===== config.mk =====
export PLATFORM = asap7
export DESIGN_NAME = sev_seg_scan_ctrl
export DESIGN_NICKNAME = d
export VERILOG_FILES = /design/src/rtl/sev_seg_pkg.sv /design/src/rtl/hex_to_sev_seg.sv /design/src/rtl/sev_seg_scan_ctrl.sv
export SDC_FILE = /design/constraint.sdc
export NUM_CORES = 1
export LEC_CHECK = 0
export BUFFER_PORTS_ARGS = -buffer_cell BUFx3_ASAP7_75t_R
export CAP_MARGIN = 20
export CORE_ASPECT_RATIO = 0.5
export CORE_MARGIN = 1.5
export CORE_UTILIZATION = 60
export CORNER = BC
export CTS_CLUSTER_DIAMETER = 10
export DETAILED_ROUTE_END_ITERATION = 6
export GPL_ROUTABILITY_DRIVEN = 0
export PLACE_DENSITY = 0.81
export SYNTH_ARGS = -nofsm -noshare
export SYNTH_HDL_FRONTEND = slang
export SYNTH_SLANG_ARGS = --single-unit

===== constraint.sdc =====
# times in ps, capacitances in fF
create_clock -name clk -period 380 [get_ports clk]
set_clock_uncertainty 10 [all_clocks]
set_input_delay 76 -clock clk [delete_from_list [all_inputs] [get_ports clk]]
set_output_delay 76 -clock clk [all_outputs]
set_load 3 [all_outputs]

===== src/rtl/sev_seg_pkg.sv =====
// Shared types and constants for the seven-segment scan controller.
package sev_seg_pkg;

  // Scan controller states: dark, driving one digit, dead time between digits.
  typedef enum logic [1:0] {
    S_OFF   = 2'd0,
    S_DRIVE = 2'd1,
    S_GAP   = 2'd2
  } scan_state_t;

  // Active-low segment pattern with every segment dark.
  localparam logic [0:6] SEG_BLANK = 7'h7F;

  // Default parameter values for the controller.
  localparam int DEF_NUM_DIGITS   = 4;
  localparam int DEF_DIGIT_CYCLES = 50000;
  localparam int DEF_GAP_CYCLES   = 500;

endpackage


===== src/rtl/hex_to_sev_seg.sv =====
// Combinational hex nibble to active-low seven-segment decoder.
// Output is [0:6] with segment a at index 0 and g at index 6, so each
// literal below reads "abcdefg" left to right (0 = segment lit).
module hex_to_sev_seg (
  input  logic [3:0] nibble,
  output logic [0:6] seg_n
);

  // Hex glyph lookup
  always_comb begin
    seg_n = 7'b1111111;
    case (nibble)
      4'h0: seg_n = 7'b0000001;
      4'h1: seg_n = 7'b1001111;
      4'h2: seg_n = 7'b0010010;
      4'h3: seg_n = 7'b0000110;
      4'h4: seg_n = 7'b1001100;
      4'h5: seg_n = 7'b0100100;
      4'h6: seg_n = 7'b0100000;
      4'h7: seg_n = 7'b0001111;
      4'h8: seg_n = 7'b0000000;
      4'h9: seg_n = 7'b0000100;
      4'hA: seg_n = 7'b0001000;
      4'hB: seg_n = 7'b1100000;
      4'hC: seg_n = 7'b0110001;
      4'hD: seg_n = 7'b1000010;
      4'hE: seg_n = 7'b0110000;
      4'hF: seg_n = 7'b0111000;
      default: seg_n = 7'b1111111;
    endcase
  end

endmodule


===== src/rtl/sev_seg_scan_ctrl.sv =====
// Multiplexed seven-segment scan controller. A value written through the
// valid/ready port waits in a shadow register and is promoted to the active
// register only at a frame boundary (or when the display starts), so a
// frame never mixes old and new digits. Pins are driven from registers that
// are loaded with the values belonging to the state/digit being entered.
module sev_seg_scan_ctrl #(
  parameter int NUM_DIGITS   = sev_seg_pkg::DEF_NUM_DIGITS,
  parameter int DIGIT_CYCLES = sev_seg_pkg::DEF_DIGIT_CYCLES,
  parameter int GAP_CYCLES   = sev_seg_pkg::DEF_GAP_CYCLES
) (
  input  logic                    clk,
  input  logic                    rst_n,
  input  logic                    disp_en,
  input  logic                    wr_valid,
  output logic                    wr_ready,
  input  logic [4*NUM_DIGITS-1:0] wr_data,
  input  logic [NUM_DIGITS-1:0]   wr_blank,
  input  logic                    wr_lz_en,
  output logic [0:6]              seg_n,
  output logic [NUM_DIGITS-1:0]   an_n
);
  import sev_seg_pkg::*;

  // One counter serves both timed states, so it is sized for the longer one.
  localparam int MAX_CYCLES = (DIGIT_CYCLES > GAP_CYCLES) ? DIGIT_CYCLES : GAP_CYCLES;
  localparam int CNT_W      = (MAX_CYCLES > 1) ? $clog2(MAX_CYCLES) : 1;
  localparam int IDX_W      = (NUM_DIGITS > 1) ? $clog2(NUM_DIGITS) : 1;
  localparam logic [CNT_W-1:0] DIGIT_LAST = CNT_W'(DIGIT_CYCLES - 1);
  localparam logic [CNT_W-1:0] GAP_LAST   = CNT_W'(GAP_CYCLES - 1);
  localparam logic [IDX_W-1:0] IDX_LAST   = IDX_W'(NUM_DIGITS - 1);

  scan_state_t state, state_next;
  logic [CNT_W-1:0] cnt, cnt_next;
  logic [IDX_W-1:0] idx, idx_next;
  logic load_en;

  logic                    pending;
  logic [4*NUM_DIGITS-1:0] shadow_data, active_data, view_data;
  logic [NUM_DIGITS-1:0]   shadow_blank, active_blank, view_blank;
  logic                    shadow_lz, active_lz, view_lz;
  // Set once something has been promoted to active since reset; lets a
  // re-enable resume the current value while keeping a fresh reset dark.
  logic                    active_valid;

  logic [NUM_DIGITS:0]   upper_zero;
  logic [NUM_DIGITS-1:0] digit_blank;
  logic [3:0]            nibble;
  logic [0:6]            dec_seg;
  logic [0:6]            seg_next;
  logic [NUM_DIGITS-1:0] an_next;

  assign wr_ready = !pending;

  // State, cycle counter and digit index registers
  always_ff @(posedge clk or negedge rst_n) begin
    if (!rst_n) begin
      state <= S_OFF;
      cnt   <= '0;
      idx   <= '0;
    end else begin
      state <= state_next;
      cnt   <= cnt_next;
      idx   <= idx_next;
    end
  end

  // Next-state logic: digit timing, gap timing, wrap and frame-boundary load
  always_comb begin
    state_next = state;
    cnt_next   = cnt;
    idx_next   = idx;
    load_en    = 1'b0;
    if (!disp_en) begin
      state_next = S_OFF;
      cnt_next   = '0;
      idx_next   = '0;
    end else begin
      case (state)
        S_OFF: begin
          if (pending || active_valid) begin
            state_next = S_DRIVE;
            cnt_next   = '0;
            idx_next   = '0;
            load_en    = pending;
          end
        end
        S_DRIVE: begin
          if (cnt == DIGIT_LAST) begin
            state_next = S_GAP;
            cnt_next   = '0;
          end else begin
            cnt_next = cnt + 1'b1;
          end
        end
        S_GAP: begin
          if (cnt == GAP_LAST) begin
            state_next = S_DRIVE;
            cnt_next   = '0;
            if (idx == IDX_LAST) begin
              idx_next = '0;
              load_en  = pending;
            end else begin
              idx_next = idx + 1'b1;
            end
          end else begin
            cnt_next = cnt + 1'b1;
          end
        end
        default: begin
          state_next = S_OFF;
          cnt_next   = '0;
          idx_next   = '0;
        end
      endcase
    end
  end

  // Write handshake into shadow, promotion of shadow into active
  always_ff @(posedge clk or negedge rst_n) begin
    if (!rst_n) begin
      pending      <= 1'b0;
      active_valid <= 1'b0;
      shadow_data  <= '0;
      shadow_blank <= '0;
      shadow_lz    <= 1'b0;
      active_data  <= '0;
      active_blank <= '0;
      active_lz    <= 1'b0;
    end else if (load_en) begin
      pending      <= 1'b0;
      active_valid <= 1'b1;
      active_data  <= shadow_data;
      active_blank <= shadow_blank;
      active_lz    <= shadow_lz;
    end else if (wr_valid && !pending) begin
      pending      <= 1'b1;
      shadow_data  <= wr_data;
      shadow_blank <= wr_blank;
      shadow_lz    <= wr_lz_en;
    end
  end

  // The value that will be active after this edge feeds the output decode,
  // so the pins are correct on the very edge that enters a digit.
  assign view_data  = load_en ? shadow_data  : active_data;
  assign view_blank = load_en ? shadow_blank : active_blank;
  assign view_lz    = load_en ? shadow_lz    : active_lz;

  // upper_zero[i] is set when nibbles i..NUM_DIGITS-1 are all zero.
  assign upper_zero[NUM_DIGITS] = 1'b1;
  for (genvar gi = 0; gi < NUM_DIGITS; gi++) begin : g_blank
    assign upper_zero[gi] = (view_data[4*gi +: 4] == 4'h0) && upper_zero[gi+1];
    if (gi == 0) begin : g_rightmost
      assign digit_blank[gi] = view_blank[gi];
    end else begin : g_upper
      assign digit_blank[gi] = view_blank[gi] || (view_lz && upper_zero[gi]);
    end
  end

  assign nibble = view_data[{idx_next, 2'b00} +: 4];

  hex_to_sev_seg u_dec (
    .nibble (nibble),
    .seg_n  (dec_seg)
  );

  // Output decode for the state/digit being entered
  always_comb begin
    an_next  = '1;
    seg_next = SEG_BLANK;
    if (state_next == S_DRIVE) begin
      an_next[idx_next] = 1'b0;
      seg_next          = digit_blank[idx_next] ? SEG_BLANK : dec_seg;
    end
  end

  // Registered pin drivers
  always_ff @(posedge clk or negedge rst_n) begin
    if (!rst_n) begin
      an_n  <= '1;
      seg_n <= SEG_BLANK;
    end else begin
      an_n  <= an_next;
      seg_n <= seg_next;
    end
  end

endmodule


# After elaboration in Yosys (flattened, before gate mapping)

Memories as Yosys holds them, arrays and structs flattened.
Cells that the tools add are included.

Register bits: 75
Memory bits (read-only): 112
Memories: 1
Latch bits: 0
Word-level logic and storage cells: 78
Bits of input ports: 25
Bits in writable memories: 0

$add $sub $neg: 2
Magnitude comparators: 2
Div/mod/pow operators: 0
Shifts and indexed selects: 1
Multipliers: 0
Reductions and logical operators: 18
Bitwise logic cells: 2
Mux-type cells: 32
Equality and inequality tests: 7

Memory list:

| name            | depth | bits a word | read ports | clocked after memory_dff | write ports | line                 | source |
|---|---|---|---|---|---|---|---|
| (no name shown) | 16    | 7           | 1          | 0                        | 0           | hex_to_sev_seg.sv:12 | `case (nibble)` |

Operator list:

| operator                                                                             | count |
|---|---|
| 16-bit two-way mux                                                                   | 5 |
| 16-bit one-hot mux with 3 select lines                                               | 1 |
| 16-bit by 1-bit adder with 16-bit output (second input constant)                     | 1 |
| 16-bit == test (second input constant)                                               | 1 |
| 16-bit by 9-bit == test with 1-bit output (second input constant)                    | 1 |
| 2-bit two-way mux                                                                    | 8 |
| 16-bit by 5-bit variable part select with 4-bit output                               | 1 |
| 7-bit two-way mux                                                                    | 2 |
| 4-bit zero test                                                                      | 3 |
| 2-bit one-hot mux with 3 select lines                                                | 2 |
| 1-bit two-way mux                                                                    | 9 |
| 4-bit two-way mux                                                                    | 2 |
| 1-bit logical AND                                                                    | 7 |
| 2-bit by 1-bit == test with 1-bit output (second input constant)                     | 2 |
| 2-bit == test (second input constant)                                                | 2 |
| 1-bit logical OR                                                                     | 4 |
| 4-bit NOT                                                                            | 1 |
| 2-bit by 3-bit less-than comparator with 1-bit output (second input constant)        | 1 |
| 3-bit inequality test (second input constant)                                        | 1 |
| 2-bit by 1-bit adder with 2-bit output (second input constant)                       | 1 |
| 1-bit binary-select mux with 2-bit select                                            | 1 |
| 1-bit demux with 2-bit select                                                        | 1 |
| 2-bit by 1-bit greater-or-equal comparator with 1-bit output (second input constant) | 1 |
| 2-bit zero test                                                                      | 1 |
| other kinds (5)                                                                      | 5 |

# Depth between registers and ports, before layout

Gate-level depths: netlist (run 1).

Depth in word-level cells: 15
Depth in mapped cells: 12
Mapped depth without buffers: 10

# By module

A second synthesis (run 1) with hierarchy kept.

Cell total of the unflattened synthesis: 405
Area, all modules: 61.848 µm²

Modules (own cells, without submodules):

| module            | area each (µm²) | sequential area each (µm²) | cells each | times used |
|---|---|---|---|---|
| sev_seg_scan_ctrl | 58.684          | 28.431                     | 373        | 1 |
| hex_to_sev_seg    | 3.164           | 0.000                      | 32         | 1 |

# Least setup slack after synthesis (run 1)

No wires, ideal clock.

Kind: reg-to-reg
Start point: register cnt[2]
End point: register seg_n[1] (netlist name)
Arrival: 306.4 ps
Clock period less this slack: 331.3 ps
Path slack: 48.7 ps
Library setup time: 14.9 ps
Buffers on the path: 2
Stages on the path, launching flop included: 13
Cell sequence: DFFASRHQNx1 -> AND4x1 -> AND4x1 -> BUFx3 -> AND5x2 -> AOI221x1 -> INVx3 -> OR5x1 -> AND4x1 -> BUFx3 -> AND2x2 -> AO21x1 -> AO221x1

Word-level cells in the longest chain between the ends: 14
Elaborated cells between the ends (all ways): 33
Classes of those cells: 3 x eq/ne; 1 x shift; 17 x mux; 11 x reduce/logical; 1 x memory

RTL lines:

| element                                                                         | line                     | source |
|---|---|---|
| from (decl)                                                                     | sev_seg_scan_ctrl.sv:33  | `logic [CNT_W-1:0] cnt, cnt_next;` |
| from (signal assigned)                                                          | sev_seg_scan_ctrl.sv:62  | `cnt <= cnt_next;` |
| parallel branches: the longest is 13 deep, another holds memory read 16 x 7 bit | n/a                      |  |
| 7-bit two-way mux *                                                             | sev_seg_scan_ctrl.sv:171 | `if (state_next == S_DRIVE) begin` |
| via seg_next, one bit                                                           | sev_seg_scan_ctrl.sv:49  | `logic [0:6] seg_next;` |
| to (signal assigned)                                                            | sev_seg_scan_ctrl.sv:184 | `seg_n <= seg_next;` |
| to (decl)                                                                       | sev_seg_scan_ctrl.sv:19  | `output logic [0:6] seg_n,` |

Mark *: on every way through the listed nets, which the timed path passes. The select of a mux whose other input is x is not followed.
A chain may end at the register's enable or synchronous reset.

# Final worst setup path (run 1)

Start point: register cnt[12]
End point: register seg_n[1] (netlist name)

Same word-level chain as after synthesis.

==> reports/metrics.cfg, run 1 <==
[status]
status=finished, final reports clean

[drt]
avgRoutedWirePerCell_um=1.97
ant_nets=0
via_count=4532
wl_mm=1.18
dr.pass1.iters=4
drc=0
drtIter0Drc=107
via_per_inst=7.57

[die]
die-area_sq_um=179
die-height_um=10.2
rows=26
die_x_um=17.5
io_pins=37
start_util_pct=62.2
core-area_sq_um=101

[clocking]
cts-root-buf=BUFx4
cts.sinks=75
clk_latency_ps=47
cts_tree=built
clk_pin_slew_ps=18
clock_path_buffers=2
cts_buffers=9
htree_num_levels=3
hold_buffers=0

[synth]
synth_compound_gate_area_share_pct=13.4
ys_seq_elements=75
synthesis.area_sq_um=62.9
avgSynthCellArea_sq_um=0.145
synth_top_area_share_pct=45.2
ys_warn_count=1
synth_cells=434
synth_cell_types=38
synth_simple_gate_area_share_pct=33.7
synth_fa_ha_area_share_pct=0.209
synth_comb_area_leader=simple AND/OR/NAND/NOR gates
async_flop_share_pct=100
synthXorXnorAreaFrac_pct=1.30
synth_area_leaders=DFFASRHQNx1, AND3x1, AND4x1, NOR2x1, AO21x1
yosys_most_used_dff=DFFASRHQNx1
synth_top_cell_by_area=DFFASRHQNx1
synth-seq-area-share_pct=45.2

[sta]
worst_slew_pin_slew_ps=146
fmax_mhz=2750
slew_headroom_pct=54.2
fin_setup_tns_ps=0
drv_slew=0
grt_setup_unrepaired=false
setup_viol=0
layout_min_cycle_time_ps=364
timing.final.crit_share_pct=95.7
hold_viol=0

[global_routing]
grt_max_degree=54
grt_usage_pct=8.24
grt-ovfl-total=0
grt_pass1_wl_mm=1.90
grt_pass1_vias=3949

[worst_hold_path]
hp-class=in -> async

[placement]
io_buffers=36
placed_cell_area_sq_um=70.1
place.detailed.hpwl_um=869

[setup_path]
crit_path_end_kind=flop
critPathRequiredTime_ps=404
critPathMaxFanout=11
r2r_cells=10
criticalPathCategory=reg -> reg
critPathLaunchType=flop
cp.arrival_ps=387

[pwr]
power_density_mw_per_mm2=10700
power_leakage_nw=36.9
ir_drop_mv=3.14

[layout]
antenna_cells_inserted=0
fin_nets=567
area_growth_pct=14.4
drive_above_1_share_pct=22.7
fin_area_sq_um=72.0

[job]
max_cap_viol_count=0

[cells in the mapped netlist (8+ instances only)]
cell type	instances
AND2x2	29
AND3x1	45
AND4x1	29
AND5x1	10
AO21x1	32
AOI211x1	9
AOI21x1	12
BUFx2	22
DFFASRHQNx1	75
INVx1	33
NAND2x1	18
NAND3x1	12
NOR2x1	33
OR3x1	8
OR4x1	11
[area by class of cell]
cell class / instances / area (sq um)
well taps: 52 / 1.52
repair buffers: 53 / 4.99
clock inverters: 3 / 0.248
multi-input cells: 294 / 30.5
flip-flops and latches: 75 / 28.4
inverters: 34 / 1.52
fillers: 538 / 29.2
tie cells: 75 / 3.28
clock buffers: 13 / 1.47
[power breakdown]
group / leakage [nW] / switching [mW] / internal (mW) / total, mW
logic: 26.8 / 0.118 / 0.105 / 0.223
clock network: 1.33 / 0.105 / 0.0974 / 0.202
registers: 8.70 / 0.0366 / 0.309 / 0.345
total: 36.9 / 0.260 / 0.511 / 0.770
[per-stage QoR]
| stage | std cells | power (mW) | hold slack [ps] | utilization, % | setup WS (ps) |
|---|---|---|---|---|---|
| 2_1_floorplan | 508 | 0.531 | 26.9 | - | 48.7 |
| 3_3_place_gp | 580 | 0.570 | 28.7 | 68.9 | 12.3 |
| 5_1_grt | 599 | 0.792 | 21.9 | 71.1 | 5.26 |
| 3_5_place_dp | 581 | 0.573 | 28.3 | 69.2 | 10.1 |
| 6_report | 599 | 0.770 | 22.7 | 71.1 | 16.3 |
| 4_1_cts | 597 | 0.770 | 23.1 | 70.9 | 5.83 |
[kinds of logic after synthesis]
group / Yosys count
other cells: 1
fa+ha+maj: 1
xor+xnor: 5
compound gates: 74
flops: 75
simple gates: 214
buf+inv: 64
[critical path, stage by stage, from the launching register on]
cell	delay [ps]
DFFASRHQNx1	52
AND4x1	26
AND4x1	44
AND5x2	34
AOI221x1	27
INVx3	26
OR5x1	19
AND4x1	48
AND2x2	27
AO21x1	15
AO221x1	18
[layer usage]
metal / track usage, % / wire length [um] / part of all wire, % / vias up
M1: - / - / - / 1686
M2: 19.8 / 447 / 38 / 2493
M3: 15.7 / 556 / 47 / 313
M4: 2.76 / 137 / 12 / 40
M5: 1.89 / 40 / 3.4 / 0
M6: 0 / 0 / 0 / 0
M7: 0 / 0 / 0 / -
[flip-flops by register name, indices dropped and copies added, names as in the netlist]
name          count
shadow_data      16
an_n              4
active_data      16
active_blank      4
seg_n             7
pending           1
active_valid      1
active_lz         1
state             2
shadow_lz         1
idx               2
cnt              16
shadow_blank      4
[final timing paths]
path                                    to         start  slack [ps]
setup / recovery                  seg_n[1]       cnt[12]          16
max in group asynchronous     active_valid         rst_n         270
hold reg to reg               active_valid  active_valid          29
hold / removal             shadow_blank[0]         rst_n          23
min in group clk            shadow_data[0]    wr_data[0]          28
setup reg to reg                  seg_n[1]       cnt[12]          16
[what timing repair did]
| item | CTS | global route |
|---|---|---|
| setup endpoints to repair | 0 | 2 |
| gates resized for setup | 0 | 0 |
| setup buffers | 0 | 2 |
[cell usage in the layout, fill, tap and decap left out, drive strengths merged, types with 2 or more instances in the layout]
cell	synthesis	layout
AND2	29	29
AND3	45	45
AND4	31	31
AND5	11	11
AO21	32	32
AO221	7	7
AO32	2	2
AOI21	12	12
AOI211	9	9
BUF	30	66
DFFASRHQN	75	75
INV	34	37
NAND2	19	19
NAND3	12	12
NOR2	34	34
NOR3	2	2
OA21	7	7
OAI21	3	3
OR2	6	6
OR3	8	8
OR4	12	12
OR5	5	5
TIEHI	1	75
XNOR2	3	3
XOR2	2	2
Power figures use the tool's default switching activity.
==> inputs of run 2 (changes only) <==
- PLACE_DENSITY: 0.81 -> 0.82
==> reports/metrics.cfg, run 2 (synthesis results as in run 1) <==
[pwr]
power_leakage_nw=36.8  ; -0.19%
ir_drop_mv=2.46  ; -22%
power_density_mw_per_mm2=10600  ; -0.87%

[setup_path]
max_stage_delay_ps=56  ; +4 ps
path_cells=AND4x1 > AND4x1 > AND5x1 > NOR3x1 > INVx1 > OR5x1 > AND4x1 > AND2x2 > AO21x1 > AO221x1
crit_top_cell=AND4x1
critPathRequiredTime_ps=405  ; about the same
cp.arrival_ps=389  ; about the same
critPathMaxFanout=10  ; -1
cp_slowest_cell=DFFASRHQNx1
criticalPathCategory=reg -> reg
crit_path_end_kind=flop
crit_family=simple AND/OR/NAND/NOR gates
cp_num_buf_inv=1  ; unchanged
critPathLaunchType=flop

[global_routing]
grtUsagem3_pct=15.8  ; +0.11 points
grt_max_degree=57  ; +5.6%
grt_pass1_wl_mm=1.92  ; +1.3%
grt_use_m2_pct=20.3  ; +0.50 points
m4_usage_pct=2.56  ; -0.20 points
grt_pass1_vias=3942  ; -0.18%
busiest_layer=M2
grt_usage_pct=8.39  ; +0.15 points
grt-ovfl-total=0  ; unchanged

[clocking]
htree_num_levels=3  ; unchanged
cts-root-buf=BUFx4
cts_tree=built
cts_resized=0  ; unchanged
clk_latency_ps=48  ; about the same
cts.sinks=75  ; unchanged
clk_pin_slew_ps=19  ; about the same
clock_path_buffers=2  ; unchanged
cts_buffers=9  ; unchanged

[drt]
drt-m2-wl_um=462  ; +3.4%
via_per_inst=7.67  ; +1.3%
wl_mm=1.21  ; +2.8%
wl_m4_um=135  ; -1.5%
avgRoutedWirePerCell_um=2.03  ; +2.8%
drc=0  ; unchanged
drtIter0Drc=168  ; +57%
m3_length_um=572  ; +2.9%
via_count=4593  ; +1.3%
dr.pass1.iters=4  ; unchanged
ant_nets=0  ; unchanged

[layout]
nFillCells=545  ; +1.3%
fin_area_sq_um=71.9  ; about the same
largest_registers=active_data: 16 flops, cnt: 16 flops, shadow_data: 16 flops
fin_nets=567  ; unchanged
drive_above_1_share_pct=22.7  ; unchanged
antenna_cells_inserted=0  ; unchanged
area_growth_pct=14.3  ; about the same
layout_common_cells=DFFASRHQNx1, TIEHIx1, BUFx3

[sta]
holdWs_ps=19.9  ; -2.83 ps
drv_slew=0  ; unchanged
worst_slew_pin_slew_ps=144  ; -2.42 ps
timing.final.crit_share_pct=95.7  ; about the same
setup_viol=0  ; unchanged
slew_headroom_pct=55.0  ; +0.75 points
fmax_mhz=2750  ; about the same
layout_min_cycle_time_ps=364  ; +0.0614 ps
hold_viol=0  ; unchanged
grt_setup_unrepaired=false
fin_setup_tns_ps=0  ; unchanged

[die]
die_x_um=17.5  ; unchanged
die-height_um=10.2  ; unchanged
die-area_sq_um=179  ; unchanged
rows=26  ; unchanged
io_pins=37  ; unchanged
start_util_pct=62.2  ; unchanged
core-area_sq_um=101  ; unchanged

[worst_hold_path]
hp-class=in -> async

[status]
status=finished, final reports clean

[placement]
io_buffers=36  ; unchanged
placed_cell_area_sq_um=70.0  ; -0.17%
place.detailed.hpwl_um=864  ; -0.58%

[job]
max_cap_viol_count=0  ; unchanged

run 2: cell types whose count changed in the layout (fill, tap and decap cells not counted), sizes merged:
cell  change
INV       +3
BUF       -3
run 2: worst paths after layout:
kind	slack [ps]	start	depth (start not counted)	endpoint
worst min-delay path	20	rst_n	1	shadow_blank[0]
min in group clk	27	wr_data[11]	2	shadow_data[11]
worst max register to register	16	cnt[2]	10	seg_n[1]
worst min register to register	29	active_valid	1	active_valid
worst max-delay path	16	cnt[2]	10	seg_n[1]
max in group asynchronous	278	rst_n	2	active_data[10]
run 2: per-layer routing:
metal,up-vias,part of all wire [%]
M5,0,3.6
M3,328,47
M4,42,11
M1,1686,-
M2,2537,38
M6,0,0
M7,-,0
run 2: through the flow:
| stage | worst slack [ps] | instances | power (mW) | util (%) |
|---|---|---|---|---|
| 2_1_floorplan | 48.7 | 508 | 0.531 | - |
| 3_3_place_gp | 21.6 | 578 | 0.570 | 68.8 |
| 3_5_place_dp | 16.7 | 579 | 0.573 | 69.1 |
| 4_1_cts | 12.1 | 595 | 0.762 | 70.7 |
| 5_1_grt | 8.52 | 599 | 0.783 | 71.1 |
| 6_report | 16.2 | 599 | 0.763 | 71.1 |
run 2: area by class of cell:
class | instances | area, sq um | area share, %
Tap cell | 52 | 1.52 | 2.11
Sequential cell | 75 | 28.4 | 39.5
Tie cell | 75 | 3.28 | 4.56
Multi-Input combinational cell | 294 | 30.5 | 42.4
Clock buffer | 10 | 1.15 | 1.60
Timing Repair Buffer | 53 | 5.04 | 7.01
Clock inverter | 6 | 0.467 | 0.649
Inverter | 34 | 1.52 | 2.11
run 2: worst reg2reg max path, delay by kind of cell (launching register included):
| kind | cells | stage delay, ps |
|---|---|---|
| and+or+nand+nor | 7 | 220 |
| DFF | 1 | 56 |
| buffers and inverters | 1 | 33 |
| AOI/OAI and AO/OA | 2 | 32 |
run 2: repair_timing:
item                       CTS  global route
hold buffers                 0             0
setup buffers                0             4
hold endpoints to repair     0             0
setup endpoints to repair    0             1
run 2: power breakdown:
group / switching, mW / internal (mW) / leakage [nW]
sequential: 0.0368 / 0.308 / 8.70
combinational: 0.118 / 0.105 / 26.9
clock: 0.112 / 0.0829 / 1.24
==> inputs of run 3 (changes only) <==
- BUFFER_PORTS_ARGS: -buffer_cell BUFx3_ASAP7_75t_R -> -buffer_cell BUFx4_ASAP7_75t_R
- clock period: 380 -> 365 ps (I/O delays scaled with it)
==> reports/metrics.cfg, run 3 (synthesis results as in run 1) <==
[sta]
slew_headroom_pct=39.6  ; -15 points
fin_setup_tns_ps=0  ; unchanged
setup_viol=0  ; unchanged
fin_ws_ps=11.0  ; -5.22 ps
fmax_mhz=2820  ; +2.8%
worst_slew_pin_slew_ps=193  ; +49.2 ps
holdWs_ps=29.9  ; +10.0 ps
grt_setup_unrepaired=false
timing.final.crit_share_pct=97.0  ; +1.3 points
hold_viol=0  ; unchanged
drv_slew=0  ; unchanged
layout_min_cycle_time_ps=354  ; -9.78 ps

[setup_path]
r2r_start=cnt[12]
criticalPathCategory=reg -> reg
max_stage_delay_ps=51  ; -4 ps
critPathLaunchType=flop
cp_num_buf_inv=1  ; unchanged
crit_family=simple AND/OR/NAND/NOR gates
critPathRequiredTime_ps=389  ; -16 ps
cp.arrival_ps=378  ; -10 ps
r2r_slack_ps=11  ; -5 ps
critPathMaxFanout=17  ; +7
crit_path_end_kind=flop
r2r_cells=10  ; unchanged
cp_slowest_cell=DFFASRHQNx1
path_cells=AND4x1 > AND4x1 > NAND3x1 > BUFx3 > NAND2x2 > AOI21x1 > OR5x1 > OAI21x1 > AO221x1 > AO221x1
reg2reg_to=seg_n[0]

[pwr]
power_density_mw_per_mm2=11500  ; +8.3%
power_leakage_nw=37.6  ; +2.1%
ir_drop_mv=3.21  ; +30%

[layout]
fin_util_pct=71.8  ; +0.68 points
fin_area_sq_um=72.6  ; +0.95%
layout_common_cells=DFFASRHQNx1, TIEHIx1, AND3x1, BUFx4
area_growth_pct=15.4
fin_nets=568  ; +0.18%
drive_above_1_share_pct=22.8  ; +0.14 points
largest_registers=active_data: 16 flops, cnt: 16 flops, shadow_data: 16 flops
antenna_cells_inserted=0  ; unchanged

[global_routing]
grt-ovfl-total=0  ; unchanged
grt_pass1_wl_mm=1.94  ; +0.88%
grt_usage_pct=8.41  ; +0.026 points
grt_max_degree=76  ; +33%
grt_pass1_vias=3991  ; +1.2%

[drt]
wl_mm=1.19  ; -1.8%
m3_length_um=551  ; -3.7%
drtIter0Drc=126  ; -25%
via_count=4557  ; -0.78%
drt-m2-wl_um=434  ; -6.1%
dr.pass1.iters=4  ; unchanged
avgRoutedWirePerCell_um=1.99  ; -2.0%
drc=0  ; unchanged
via_per_inst=7.60  ; -0.95%
wl_m4_um=162  ; +20%
ant_nets=0  ; unchanged

[job]
max_cap_viol_count=0  ; unchanged

[clocking]
cts_buffers=9  ; unchanged
cts-root-buf=BUFx4
cts.sinks=75  ; unchanged
cts_tree=built
cts_resized=0  ; unchanged
htree_num_levels=3  ; unchanged
clk_pin_slew_ps=18  ; about the same
clk_latency_ps=48  ; about the same
clock_path_buffers=2  ; unchanged
hold_buffers=0  ; unchanged
postCtsSetupBuffers=0  ; unchanged

[worst_hold_path]
worstHoldEndpoint=active_valid
hp-class=reg -> reg
hold_depth=1
hp-start=active_valid

[placement]
io_buffers=36  ; unchanged
pre_cts_ws_ps=17.0  ; +0.243 ps
place.detailed.hpwl_um=853  ; -1.4%
placed_cell_area_sq_um=70.6  ; +0.96%

[die]
die-area_sq_um=179  ; unchanged
start_util_pct=62.2  ; unchanged
die_x_um=17.5  ; unchanged
die-height_um=10.2  ; unchanged
io_pins=37  ; unchanged
core-area_sq_um=101  ; unchanged
rows=26  ; unchanged

[status]
status=finished, final reports clean

==> run 3: changes by cell type in the layout (fill, tap and decap cells not counted) <==
cell     previous run  this run
BUFx3              49        16
INVx3               5         2
BUFx2               0         1
BUFx4               9        45
BUFx8               0         2
INVx4               2         0
BUFx12              1         2
BUFx6f              3         2
INVx5               0         1
BUFx16f             1         0
==> run 3: worst max path at each step <==
stage / from / end / cells after the start
floorplan: cnt[2] / seg_n[1] / 12
CTS: cnt[12] / seg_n[3] / 11
global route: cnt[12] / seg_n[3] / 11
global placement: disp_en / cnt[15] / 10
finish: cnt[12] / seg_n[0] / 10
detailed placement: disp_en / cnt[15] / 10
==> run 3: power by group <==
group / total (mW) / internal, mW / switching [mW]
Clock: 0.238 / 0.127 / 0.111
Combinational: 0.237 / 0.113 / 0.124
Sequential: 0.359 / 0.322 / 0.0377
Total: 0.834 / 0.562 / 0.273
==> run 3: layout make-up <==
class	count	area, sq um
clock buffer	14	1.81
clock inverter	2	0.175
fill	540	28.6
inverter	34	1.52
multi-input combinational	294	30.5
sequential	75	28.4
tap	52	1.52
tie	75	3.28
timing repair buffer	54	5.37
==> run 3: worst reg2reg max path, delay by kind of cell, from the launching register on <==
kind	cells	stage delay (ps)
compound gates	4	88
buf+inv	1	28
flops	1	51
simple gates	5	163
==> run 3: per-layer routing <==
metal | up-vias | track usage (%)
M7 | - | 0
M6 | 0 | 0
M5 | 2 | 2.08
M4 | 53 | 3.51
M3 | 379 | 15.6
M2 | 2436 | 20.0
M1 | 1687 | -
==> run 3: through the flow <==
step           cells  total power, mW
2_1_floorplan    508            0.553
3_3_place_gp     584            0.599
3_5_place_dp     584            0.601
4_1_cts          600            0.834
5_1_grt          600            0.857
6_report         600            0.834
